## src/rtl/multi_edge_detector.sv

```systemverilog
// multi_edge_detector
// Per-channel synchroniser, debounce filter and edge reporter. Each channel
// reports mode-selected edges of its debounced level as a one-cycle pulse,
// a sticky pending flag and a saturating event count. Channels share no state.
module multi_edge_detector #(
   parameter int CHANNELS    = 4,
   parameter int SYNC_STAGES = 2,
   parameter int DEBOUNCE    = 4,
   parameter int CNT_W       = 8
) (
   input  logic                      clk,
   input  logic                      reset_n,
   input  logic [CHANNELS-1:0]       async_in,
   input  logic [2*CHANNELS-1:0]     mode,
   input  logic [CHANNELS-1:0]       clear,
   output logic [CHANNELS-1:0]       pulse,
   output logic [CHANNELS-1:0]       pending,
   output logic [CHANNELS-1:0]       level,
   output logic [CHANNELS*CNT_W-1:0] count
);

   // Debounce counter is wide enough to reach DEBOUNCE-1; at least one bit.
   localparam int              DB_W    = (DEBOUNCE > 1) ? $clog2(DEBOUNCE) : 1;
   localparam logic [DB_W-1:0] DB_LAST = DB_W'(DEBOUNCE - 1);

   genvar gi;
   generate
      for (gi = 0; gi < CHANNELS; gi++) begin : g_ch
         logic [SYNC_STAGES-1:0] sync_q;
         logic [SYNC_STAGES-1:0] sync_d;
         logic [DB_W-1:0]        db_cnt_q;
         logic [DB_W-1:0]        db_cnt_d;
         logic                   level_q;
         logic                   level_d;
         logic                   pulse_q;
         logic                   pulse_d;
         logic                   pending_q;
         logic                   pending_d;
         logic [CNT_W-1:0]       count_q;
         logic [CNT_W-1:0]       count_d;
         logic                   s;
         logic                   update;
         logic                   event_hit;

         // The last synchroniser stage is the only view of the raw input.
         assign s = sync_q[SYNC_STAGES-1];

         // Shift the raw input one stage further down the synchroniser chain.
         always_comb begin
            sync_d = {sync_q[SYNC_STAGES-2:0], async_in[gi]};
         end

         // Count consecutive cycles that s disagrees with level; adopt s after DEBOUNCE of them.
         always_comb begin
            db_cnt_d = '0;
            level_d  = level_q;
            update   = 1'b0;
            if (s != level_q) begin
               if (db_cnt_q == DB_LAST) begin
                  level_d = s;
                  update  = 1'b1;
               end else begin
                  db_cnt_d = db_cnt_q + 1'b1;
               end
            end
         end

         // Qualify the update against mode, then fold it into pending/count; an event beats clear.
         always_comb begin
            // s carries the new level during an update: 1 means rise, 0 means fall.
            event_hit = update && (s ? mode[2*gi] : mode[2*gi+1]);
            pulse_d   = event_hit;
            pending_d = pending_q;
            count_d   = count_q;
            if (event_hit) begin
               pending_d = 1'b1;
               if (clear[gi]) begin
                  count_d = CNT_W'(1);
               end else if (count_q != {CNT_W{1'b1}}) begin
                  count_d = count_q + 1'b1;
               end
            end else if (clear[gi]) begin
               pending_d = 1'b0;
               count_d   = '0;
            end
         end

         // Channel state register; every flop clears on reset.
         always_ff @(posedge clk or negedge reset_n) begin
            if (!reset_n) begin
               sync_q    <= '0;
               db_cnt_q  <= '0;
               level_q   <= 1'b0;
               pulse_q   <= 1'b0;
               pending_q <= 1'b0;
               count_q   <= '0;
            end else begin
               sync_q    <= sync_d;
               db_cnt_q  <= db_cnt_d;
               level_q   <= level_d;
               pulse_q   <= pulse_d;
               pending_q <= pending_d;
               count_q   <= count_d;
            end
         end

         assign pulse[gi]                  = pulse_q;
         assign pending[gi]                = pending_q;
         assign level[gi]                  = level_q;
         assign count[CNT_W*gi +: CNT_W]   = count_q;
      end
   endgenerate

endmodule

```

## config.mk

```make
export PLATFORM = asap7
export DESIGN_NAME = multi_edge_detector
export DESIGN_NICKNAME = d
export VERILOG_FILES = /design/src/rtl/multi_edge_detector.sv
export SDC_FILE = /design/constraint.sdc
export NUM_CORES = 1
export LEC_CHECK = 0
export ABC_AREA = 0
export BUFFER_PORTS_ARGS = -buffer_cell BUFx2_ASAP7_75t_R
export CAP_MARGIN = 20
export CORE_ASPECT_RATIO = 1.4
export CORE_UTILIZATION = 45
export CORNER = BC
export CTS_BUF_LIST = BUFx2_ASAP7_75t_R
export CTS_CLUSTER_SIZE = 24
export DETAILED_ROUTE_END_ITERATION = 10
export PLACE_DENSITY = 0.68
export SYNTH_ARGS = -nofsm -noshare
export SYNTH_HDL_FRONTEND = slang
export SYNTH_SLANG_ARGS = --single-unit
```

## constraint.sdc

```tcl
# times in ps, capacitances in fF
create_clock -name clk -period 330 [get_ports clk]
set_clock_uncertainty 5 [all_clocks]
set_input_delay 16.5 -clock clk [delete_from_list [all_inputs] [get_ports clk]]
set_output_delay 16.5 -clock clk [all_outputs]
set_load 10 [all_outputs]
```

Word level (Yosys, flattened, before mapping)
Cells that the tools add are included.

Register bits: 60. Bits of input ports: 18. Output and inout bits: 44. Word-level logic and storage cells: 108.

Add/subtract/negate cells: 8. Eq/ne operators: 12. Muxes and demuxes: 44. Reduce and logical (&&, ||, !) cells: 20.

Operator list (number): two-way mux 8 bit (16); adder 8 x 1 -> 8 bit, second input constant (4); inequality test 8 bit, second input constant (4); two-way mux 1 bit (20); two-way mux 2 bit (8); AND reduction 2 bit (8); nonzero test 2 bit (8); adder 2 x 1 -> 2 bit, second input constant (4); == test 2 bit, second input constant (4); logical AND 1 bit (4); inequality test 1 bit (4).

Logic depth before layout (Yosys ltp)
Gate-level depths: netlist (run 1).

Depth in word-level cells: 6. Depth in mapped cells: 7. Mapped depth without buffers: 6.

Worst setup path after synthesis (run 1)
No wires, ideal clock.

Path kind: flip-flop to flip-flop. From: register g_ch[1].count_q[2]. To: register g_ch[1].count_q[2]. Data arrival time: 179.8 ps. Data required time: 310.4 ps. Path slack: 130.6 ps. Stages on the path, launching flop included: 6. Path buffers: 0. Path through: DFFASRHQNx1 -> OR5x1 -> OR4x2 -> AND5x1 -> XNOR2x1 -> AND2x4.

Word-level cells in the longest chain between the ends: 4.

RTL lines: start, declared (RTL line 39) `logic [CNT_W-1:0] count_q;`; start signal, assigned (RTL line 103) `count_q <= count_d;`; adder 8 x 1 -> 8 bit (RTL line 80) `count_d = count_q + 1'b1;`; two-way mux 8 bit (RTL line 79) `end else if (count_q != {CNT_W{1'b1}}) begin`; two-way mux 8 bit (RTL line 77) `if (clear[gi]) begin`; two-way mux 8 bit (RTL line 75) `if (event_hit) begin`.

Parallel ways exist; a longest one is shown, timed or not. The select of a mux whose other input is x is not followed. A chain may end at the register's enable or synchronous reset.

Worst setup path after layout (run 1)
From: register g_ch[1].count_q[1]. To: register g_ch[1].count_q[2].

Same word-level chain as after synthesis.

==> results of run 1 <==
per-layer routing:
layer	routed length, um	track usage [%]
M5	39	3.52
M2	282	13.2
M3	459	16.7
M4	52	2.79
M7	0	0
M6	0	0
kinds of logic after synthesis:
kind of cell	Yosys count
AO/OA/AOI/OAI	40
XOR/XNOR	14
buffers and inverters	78
flip-flops	60
other	1
AND/OR/NAND/NOR	109
state kept, by name, indices dropped and copies added, names as in the netlist:
signal and cells:
g_ch.count_q 32, g_ch.pending_q 4, g_ch.pulse_q 4, g_ch.level_q 4, g_ch.db_cnt_q 8, g_ch.sync_q 8
worst paths after layout:
check                                    from                 end  slack (ps)  depth (start not counted)
min reg2reg                 g_ch[1].sync_q[0]   g_ch[1].sync_q[1]          24                          1
min in group clk                     clear[0]  g_ch[0].count_q[5]           5                          4
min                                   reset_n  g_ch[1].count_q[4]         0.6                          1
max reg2reg                g_ch[1].count_q[1]  g_ch[1].count_q[2]         116                          5
max in group asynchronous             reset_n     g_ch[3].pulse_q         280                          1
max                        g_ch[1].count_q[1]  g_ch[1].count_q[2]         116                          5
area by class of cell:
cell class | instances | area, sq um | area share (%)
clock buffers | 9 | 0.656 | 1.18
well taps | 86 | 2.51 | 4.49
clock inverters | 7 | 0.423 | 0.758
repair buffers | 92 | 6.71 | 12.0
tie cells | 60 | 2.62 | 4.70
flip-flops and latches | 60 | 22.7 | 40.8
multi-input cells | 163 | 17.3 | 31.0
inverters | 63 | 2.84 | 5.09
repair_timing:
action                     4_1_cts  5_1_grt
setup endpoints to repair        0        0
hold endpoints to repair        33        1
hold buffers                    30        1
Yosys cell counts (2+ instances only):
| master | instances | area, sq um |
|---|---|---|
| OA211x2 | 6 | 0.700 |
| BUFx2 | 14 | 1.02 |
| DFFASRHQNx1 | 60 | 22.7 |
| NOR2x1 | 12 | 1.05 |
| OR4x2 | 5 | 0.583 |
| INVx1 | 58 | 2.54 |
| AND4x1 | 4 | 0.408 |
| OAI22x1 | 2 | 0.292 |
| NAND2x1 | 11 | 0.962 |
| OR4x1 | 17 | 1.74 |
| AND3x1 | 16 | 1.40 |
| AO21x1 | 7 | 0.612 |
| AND5x1 | 4 | 0.467 |
| OA21x2 | 9 | 0.919 |
| OR2x2 | 5 | 0.437 |
| XOR2x2 | 8 | 1.28 |
| OAI21x1 | 9 | 1.05 |
| XNOR2x2 | 3 | 0.481 |
| OR5x1 | 8 | 0.933 |
| AND2x2 | 15 | 1.31 |
| INVx2 | 4 | 0.233 |
| OR3x1 | 8 | 0.700 |
| XNOR2x1 | 3 | 0.525 |
| AOI21x1 | 5 | 0.583 |
power groups by stage:
stage	registers (mW)	logic, mW	clock network [mW]
final	0.264	0.229	0.147
after global routing	0.267	0.238	0.159
after floorplan	0.267	0.199	0
after detailed placement	0.271	0.222	0
after CTS	0.264	0.230	0.150
after global placement	0.269	0.220	0
cells in the final DEF (no fill, tap or decap), types with 8 or more instances in the layout:
master / instances
OA21x2: 9
BUFx2: 101
AND3x1: 16
NAND2x1: 11
INVx2: 10
OR4x1: 17
OR5x1: 8
XOR2x2: 8
INVx1: 58
TIEHIx1: 60
OAI21x1: 9
NOR2x1: 12
AND2x2: 15
OR3x1: 8
DFFASRHQNx1: 60
per-stage QoR:
step | utilization, % | setup slack (ps) | area [sq um] | cells
after floorplan | - | 131 | 46.6 | 361
after global placement | 54.3 | 126 | 52.5 | 493
after detailed placement | 54.3 | 123 | 52.5 | 493
after CTS | 57.7 | 118 | 55.7 | 539
after global routing | 57.8 | 113 | 55.8 | 540
final | 57.8 | 116 | 55.8 | 540
==> metrics.md, run 1 <==
| Metric | Value |
|---|---|
| Cell Chain, Critical Path | OR5x1 -> OR4x2 -> AND5x1 -> XNOR2x1 -> AND2x4 |
| CTS Buf Count | 9 |
| CTS resizes | 0 |
| Nature of the critical path endpoint | register |
| Slowest stage delay, CP | 59 ps |
| WP buf/inv | 0 |
| Iter 0 DRT Violations | 47 |
| I/O Pins | 62 |
| Pin count of the biggest net entering global routing | 61 |
| Remaining DRCs | 0 |
| # diodes | 0 |
| DR WL/cell | 1.54 um |
| Die Area | 142 sq um |
| WP data required | 357 ps |
| Hold Slack | 0.602 ps |
| Clock sinks | 60 |
| Seq cells post-synth | 60 |
| Maximum VDD drop | 3.73 mV |
| XOR/XNOR Fraction of Synth Area | 5.20% |
| Root Driver | BUFx2 |
| DP Wirelength | 590 um |
| Final #Nets | 467 |
| Floorplan core area | 96.5 sq um |
| Cell area after synthesis | 44.0 sq um |
| Yosys warning count | 1 |
| Drt first pass iters | 3 |
| Switching Power | 266 uW |
| Status | finished clean |
| Hold Crit Class | input port to async pin |
| Int Pwr | 374 uW |
| Setup crit start kind | register |
| Global route overflow | 0 |
| Post-route ant nets | 0 |
| Final worst-path cycle share | 64.7% |
| Adder-Cell Fraction of Synth Area | 0% |
| H-tree level count | 3 |
| CTS tree | built |
| Routed WL | 833 um |
| Clk pin slew, worst setup/hold paths | 25 ps |
| First-pass GRT wire length | 1380 um |
| Clock share of power | 22.9% |
| Setup TNS | 0 ps |
| Gate power share | 35.8% |
| Initial core utilization | 45.6% |
| Vias | 3207 |
| Top delay family on crit path | simple AND/OR/NAND/NOR gates |
| Filler Cells Inserted | 563 |
| Skew-Pair Late Insertion Delay | 46 ps |
| Final setup fails | 0 |
| WP data arrival | 241 ps |
| Syn avg cell area | 0.146 sq um |
| Cells after synthesis | 302 |
| Max Clk Rate | 4.68 GHz |
| PD cells | 11500 nW/um^2 |
| Max_slew headroom | 39.1% |
| Max cap viols | 0 |
| Area Growth Syn to Fin | 26.7% |
| GRT Resource Usage Total | 7.46% |
| Leak pwr | 25.7 nW |
| Max-slew violation count | 0 |
| DIE WIDTH | 10.4 um |
| Num rows | 43 |
| Net switching fraction of the power | 41.5% |
| Pwr Total | 640 uW |
| Compound-Gate Fraction of Synth Area | 10.2% |
| Post-synthesis sequential area ratio | 51.6% |
| GPL Wtd Cong | 0.535 |
| # port buffers | 61 |
| Vias in the first global route | 3130 |
| Share of cells above drive strength 1 | 36.8% |
| Simple-gate share of the synthesized area | 23.9% |
| Setup CP Type | register to register |
| CP max FO | 5 |
| RSZ-0062 raised after global routing | false |
| Slew at the pin closest to its max-slew limit | 195 ps |
| Synth cell types | 33 |
| Main combinational cell family by area after synthesis | simple AND/OR/NAND/NOR gates |
| Ys flop type | DFFASRHQNx1 |
| Vias per Instance | 5.94 |
| Minimum clock period | 214 ps |
| Final hold violation count | 0 |
| Clock tree buffer depth | 2 |
| Synth async-reset ratio | 100% |
| Flop pwr share | 41.3% |
| DIE HEIGHT | 13.7 um |
| Setup bufs post-CTS | 0 |
| Crit-path slowest cell | DFFASRHQNx1 |
(Power assumes the default switching activity.)
==> run 2: changes to the inputs <==
--- a/config.mk
+++ b/config.mk
@@ -14,7 +14,7 @@
 export CTS_BUF_LIST = BUFx2_ASAP7_75t_R
 export CTS_CLUSTER_SIZE = 24
 export DETAILED_ROUTE_END_ITERATION = 10
-export PLACE_DENSITY = 0.68
+export PLACE_DENSITY = 0.7
 export SYNTH_ARGS = -nofsm -noshare
 export SYNTH_HDL_FRONTEND = slang
 export SYNTH_SLANG_ARGS = --single-unit
==> constraint.sdc (replaced) <==
# times in ps, capacitances in fF
create_clock -name clk -period 180 [get_ports clk]
set_clock_uncertainty 5 [all_clocks]
set_input_delay 9 -clock clk [delete_from_list [all_inputs] [get_ports clk]]
set_output_delay 9 -clock clk [all_outputs]
set_load 10 [all_outputs]
==> metrics.md, run 2 (synthesis gave the netlist of run 1 again) <==
| Metric | Value |
|---|---|
| Worst hold start | clear[3] |
| Largest Register | g_ch.count_q |
| Num rows | 43 (unchanged) |
| Reg2reg path depth | 5 (unchanged) |
| CTS Buf Count | 9 (unchanged) |
| Minimum clock period | 182 ps (-32.1 ps) |
| Leak pwr | 33.9 nW (+32%) |
| Max_slew headroom | 80.9% (+42 points) |
| Final hold violation count | 0 (unchanged) |
| Vias | 3563 (+11%) |
| Iter 0 DRT Violations | 43 (-8.5%) |
| Hold Path Cell Cnt | 5 |
| H-tree level count | 3 (unchanged) |
| Net switching fraction of the power | 40.0% (-1.5 points) |
| Most common cell after layout, fill and taps aside | BUFx2 |
| Clock sinks | 60 (unchanged) |
| DIE WIDTH | 10.4 um (unchanged) |
| Hold Slack | 4.24 ps (+3.64 ps) |
| Max FFs per register | 32 (unchanged) |
| First-pass GRT wire length | 1540 um (+12%) |
| Non-filler cells, final | 604 (+12%) |
| WL M2 | 311 um (+10%) |
| Post-route ant nets | 0 (unchanged) |
| DR WL/cell | 1.53 um (-0.72%) |
| Switching Power | 500 uW (+88%) |
| Hold Crit Class | input port to register |
| GPL Wtd Cong | 0.540 (+0.94%) |
| Floorplan core area | 96.5 sq um (unchanged) |
| Clk pin slew, worst setup/hold paths | 23 ps (-2 ps) |
| Status | complete, but fails checks |
| M4 WL | 67 um (+29%) |
| Reg2reg start | g_ch[1].count_q[4] |
| WP data required | 206 ps (-151 ps) |
| Nature of the critical path endpoint | register |
| Share of cells above drive strength 1 | 45.8% (+9.0 points) |
| CP startpoint | g_ch[1].count_q[4] |
| GRT Resource Usage Total | 8.22% (+0.77 points) |
| CP max FO | 4 (-1) |
| Maximum VDD drop | 6.54 mV (+75%) |
| Clock share of power | 21.8% (-1.1 points) |
| Clock tree buffer depth | 2 (unchanged) |
| Placed cell count | 542 (+9.9%) |
| Drt first pass iters | 3 (unchanged) |
| Violated checks | setup timing |
| Max Clk Rate | 5.51 GHz (+18%) |
| Final setup fails | 1 (+1) |
| Pin count of the biggest net entering global routing | 31 (-49%) |
| Final worst-path cycle share | 101% (+36 points) |
| Remaining DRCs | 0 (unchanged) |
| Fin util | 64.4% (+6.6 points) |
| Max-slew violation count | 0 (unchanged) |
| Skew-Pair Late Insertion Delay | 45 ps (-2 ps) |
| DP Wirelength | 664 um (+12%) |
| Gate power share | 40.4% (+4.6 points) |
| Flop pwr share | 37.8% (-3.5 points) |
| Slew at the pin closest to its max-slew limit | 61.2 ps (-134 ps) |
| Registers with the most flip-flops | g_ch.count_q x32, g_ch.db_cnt_q x8, g_ch.sync_q x8 |
| Setup CP Type | register to register |
| Root Driver | BUFx2 |
| Vias in the first global route | 3476 (+11%) |
| Setup crit start kind | register |
| # diodes | 0 (unchanged) |
| Worst setup margin | -1.51 ps (-118 ps) |
| Routed WL | 925 um (+11%) |
| Vias per Instance | 5.90 (-0.67%) |
| I/O Pins | 62 (unchanged) |
| Commonest cells after routing, fill and taps aside | 110 x BUFx2, 60 x DFFASRHQNx1, 60 x TIEHIx1 |
| CTS tree | built |
| RSZ-0062 raised after global routing | true |
| Global route overflow | 0 (unchanged) |
| # port buffers | 61 (unchanged) |
| Int Pwr | 750 uW (+100%) |
| Final #Nets | 531 (+14%) |
| Pwr Total | 1.25 mW (+95%) |
| Die Area | 142 sq um (unchanged) |
| Area Growth Syn to Fin | 41.1% |
| Setup TNS | -1.51 ps (-1.51 ps) |
| Wire length on M3 | 504 um (+9.8%) |
| WP data arrival | 208 ps (-33 ps) |
| Initial core utilization | 45.6% (unchanged) |
| Max cap viols | 0 (unchanged) |
| DIE HEIGHT | 13.7 um (unchanged) |
| PD cells | 20100 nW/um^2 (+76%) |
## run 2: cell count changes in the layout (fill, tap and decap cells not counted), moves of 2 or more
cell,delta
AND5x1,-3
AND5x2,+3
BUFx2,+9
BUFx3,+55
BUFx6f,+2
INVx1,-2
NAND2x2,+2
## run 2: final timing paths
check                                          end  slack (ps)
worst max-delay path            g_ch[1].count_q[2]          -2
worst min-delay path            g_ch[3].count_q[7]           4
worst max register to register  g_ch[1].count_q[2]          -2
worst min register to register   g_ch[2].sync_q[1]          24
max in group asynchronous       g_ch[0].count_q[3]         106
min in group asynchronous       g_ch[3].count_q[1]          10
## run 2: critical path, stage by stage, from the launching register on
cell,delay [ps]
DFFASRHQNx1,46
OR5x1,38
OR4x2,35
AND5x2,20
XNOR2x1,10
AND2x4,15
## run 2: metal layers
layer	GRT usage (%)	share of wire, %	vias up
M1	-	-	1357
M2	15.9	34	1959
M3	18.0	54	198
M4	2.20	7.2	49
M5	3.87	4.4	0
M6	0	0	0
M7	0	0	-
## run 2: power by group through the flow
stage | Sequential [mW] | Combinational [mW] | Clock [mW]
6_report | 0.472 | 0.505 | 0.273
5_1_grt | 0.477 | 0.522 | 0.292
2_1_floorplan | 0.490 | 0.367 | 0
4_1_cts | 0.473 | 0.487 | 0.278
3_5_place_dp | 0.485 | 0.459 | 0
3_3_place_gp | 0.483 | 0.456 | 0
## run 2: layout make-up
class	count	area, sq um
Sequential cell	60	22.7
Tie cell	60	2.62
Multi-Input combinational cell	164	18.0
Clock buffer	12	0.875
Tap cell	86	2.51
Inverter	63	2.87
Fill cell	515	34.4
Timing Repair Buffer	155	12.2
Clock inverter	4	0.233
## run 2: per-stage QoR
step	setup WS, ps	cell area [sq um]
final	-1.51	62.1
after global routing	-3.42	62.1
after CTS	-0.593	61.1
after detailed placement	0.815	56.9
after global placement	2.87	56.9
after floorplan	-18.7	46.8
## run 2: repair_timing
item	in CTS	in global routing
cloned	0	1
pin swaps	3	19
setup buffers	2	6
hold buffers	37	1
hold endpoints to repair	96	1
endpoints found under the setup margin	4	17
resized for setup	1	5
==> run 3: changes to the inputs <==
--- a/config.mk
+++ b/config.mk
@@ -15,6 +15,8 @@
 export CTS_CLUSTER_SIZE = 24
 export DETAILED_ROUTE_END_ITERATION = 10
 export PLACE_DENSITY = 0.7
+export SETUP_SLACK_MARGIN = 30.0
+export SLEW_MARGIN = 20
 export SYNTH_ARGS = -nofsm -noshare
 export SYNTH_HDL_FRONTEND = slang
 export SYNTH_SLANG_ARGS = --single-unit
==> metrics.md, run 3 (synthesis gave the netlist of run 1 again) <==
| Metric | Value |
|---|---|
| Final #Nets | 573 (+7.9%) |
| PD cells | 18900 nW/um^2 (-6.2%) |
| Most common cell after layout, fill and taps aside | BUFx3 |
| Commonest cells after routing, fill and taps aside | 83 x BUFx3, 75 x BUFx2, 60 x DFFASRHQNx1, 60 x TIEHIx1, 49 x BUFx6f |
| WP data arrival | 210 ps (+3 ps) |
| Die Area | 142 sq um (unchanged) |
| Clock tree buffer depth | 2 (unchanged) |
| Violated checks | setup timing |
| Final hold violation count | 0 (unchanged) |
| Registers with the most flip-flops | g_ch.count_q x32, g_ch.db_cnt_q x8, g_ch.sync_q x8 |
| Slew at the pin closest to its max-slew limit | 82.4 ps (+21.2 ps) |
| Setup CP Type | register to register |
| Setup crit start kind | register |
| Final setup fails | 1 (unchanged) |
| CP startpoint | g_ch[1].count_q[4] |
| Post-route ant nets | 0 (unchanged) |
| Vias per Instance | 5.67 (-4.0%) |
| Max FFs per register | 32 (unchanged) |
| H-tree level count | 3 (unchanged) |
| Maximum VDD drop | 8.84 mV (+35%) |
| Skew-Pair Late Insertion Delay | 46 ps (+2 ps) |
| # port buffers | 61 (unchanged) |
| Wire length on M3 | 541 um (+7.3%) |
| GRT Resource Usage Total | 8.40% (+0.18 points) |
| Drt first pass iters | 4 (+1) |
| DR WL/cell | 1.50 um (-2.2%) |
| WP data required | 209 ps (+3 ps) |
| DIE WIDTH | 10.4 um (unchanged) |
| Minimum clock period | 181 ps (-0.661 ps) |
| Reg2reg start | g_ch[1].count_q[4] |
| Max cap viols | 0 (unchanged) |
| # diodes | 0 (unchanged) |
| CP max FO | 4 (unchanged) |
| Hold Crit Class | input port to async pin |
| Clock sinks | 60 (unchanged) |
| Worst r2r dst | g_ch[1].count_q[2] |
| Post-placement worst setup slack | 0.376 ps (-0.438 ps) |
| DIE HEIGHT | 13.7 um (unchanged) |
| Crit path to | g_ch[1].count_q[2] |
| Leak pwr | 46.7 nW (+37%) |
| CTS Buf Count | 9 (unchanged) |
| Reg2reg path depth | 5 (unchanged) |
| CTS tree | built |
| Pwr Total | 1.31 mW (+4.6%) |
| Remaining DRCs | 0 (unchanged) |
| WL M2 | 310 um (-0.32%) |
| I/O Pins | 62 (unchanged) |
| Vias in the first global route | 3554 (+2.2%) |
| First-pass GRT wire length | 1560 um (+1.0%) |
| Global route overflow | 0 (unchanged) |
| Flop2flop setup slack | -0.9 ps (about the same) |
| Nature of the critical path endpoint | register |
| Share of cells above drive strength 1 | 55.0% (+9.2 points) |
| Pin count of the biggest net entering global routing | 25 (-19%) |
| Max_slew headroom | 74.2% (-6.6 points) |
| Root Driver | BUFx2 |
| Setup TNS | -0.851 ps (+0.661 ps) |
| DP Wirelength | 637 um (-4.0%) |
| Num rows | 43 (unchanged) |
| Floorplan core area | 96.5 sq um (unchanged) |
| Status | complete, but fails checks |
| Largest Register | g_ch.count_q |
| Iter 0 DRT Violations | 52 (+21%) |
| Worst setup margin | -0.851 ps (+0.661 ps) |
| Max Clk Rate | 5.53 GHz (+0.37%) |
| Max Used Layer | M5 |
| Hold Slack | 2.98 ps (-1.26 ps) |
| GPL Wtd Cong | 0.527 (-2.3%) |
| Routed WL | 968 um (+4.6%) |
| Vias | 3660 (+2.7%) |
| Area Growth Syn to Fin | 57.3% |
| RSZ-0062 raised after global routing | true |
| Initial core utilization | 45.6% (unchanged) |
| Max-slew violation count | 0 (unchanged) |
| Clk pin slew, worst setup/hold paths | 22 ps (about the same) |
| M4 WL | 75 um (+12%) |
| Final worst-path cycle share | 100% (-0.37 points) |
[run 3: power by group]
part | total, mW | internal (mW) | switching, mW
Sequential | 0.475 | 0.419 | 0.0553
Clock | 0.267 | 0.0888 | 0.178
Combinational | 0.566 | 0.287 | 0.278
[run 3: area by class of cell]
cell class              count  area (sq um)
clock buffers              11         0.802
clock inverters             5         0.292
fillers                   457          27.3
inverters                  63          3.53
multi-input cells         163          17.5
flip-flops and latches     60          22.7
well taps                  86          2.51
tie cells                  60          2.62
repair buffers            198          19.3
[run 3: how the worst min path moves through the flow]
stage,start,endpoint,cells after the start
after floorplan,reset_n,g_ch[0].count_q[0],0
after global placement,async_in[2],g_ch[2].sync_q[0],1
after detailed placement,async_in[1],g_ch[1].sync_q[0],1
after CTS,clear[2],g_ch[2].count_q[7],5
after global routing,mode[5],g_ch[2].pulse_q,5
final,reset_n,g_ch[2].count_q[3],5
[run 3: critical path, stage by stage, from the launching register on]
cell and delay (ps):
DFFASRHQNx1 45, OR5x1 37, OR4x2 34, AND5x1 24, XNOR2x1 10, AND2x4 15
[run 3: layer usage]
metal,GRT usage (%),up-vias
M1,-,1441
M2,15.9,1969
M3,18.6,205
M4,2.96,45
M5,3.41,0
M6,0,0
M7,0,-
[run 3: timing repair]
| item | CTS | global route |
|---|---|---|
| gates resized for setup | 136 | 30 |
| setup buffers | 38 | 16 |
| setup endpoints to repair | 71 | 75 |
| hold buffers | 35 | 4 |
| pin swaps | 46 | 19 |
| endpoints found under the hold margin | 60 | 4 |
[run 3: per-stage QoR]
stage	utilization, %	cells	instance area [sq um]
2_1_floorplan	-	361	46.9
3_3_place_gp	58.6	537	56.6
3_5_place_dp	58.6	537	56.6
4_1_cts	69.3	626	66.9
5_1_grt	71.8	646	69.3
6_report	71.8	646	69.3
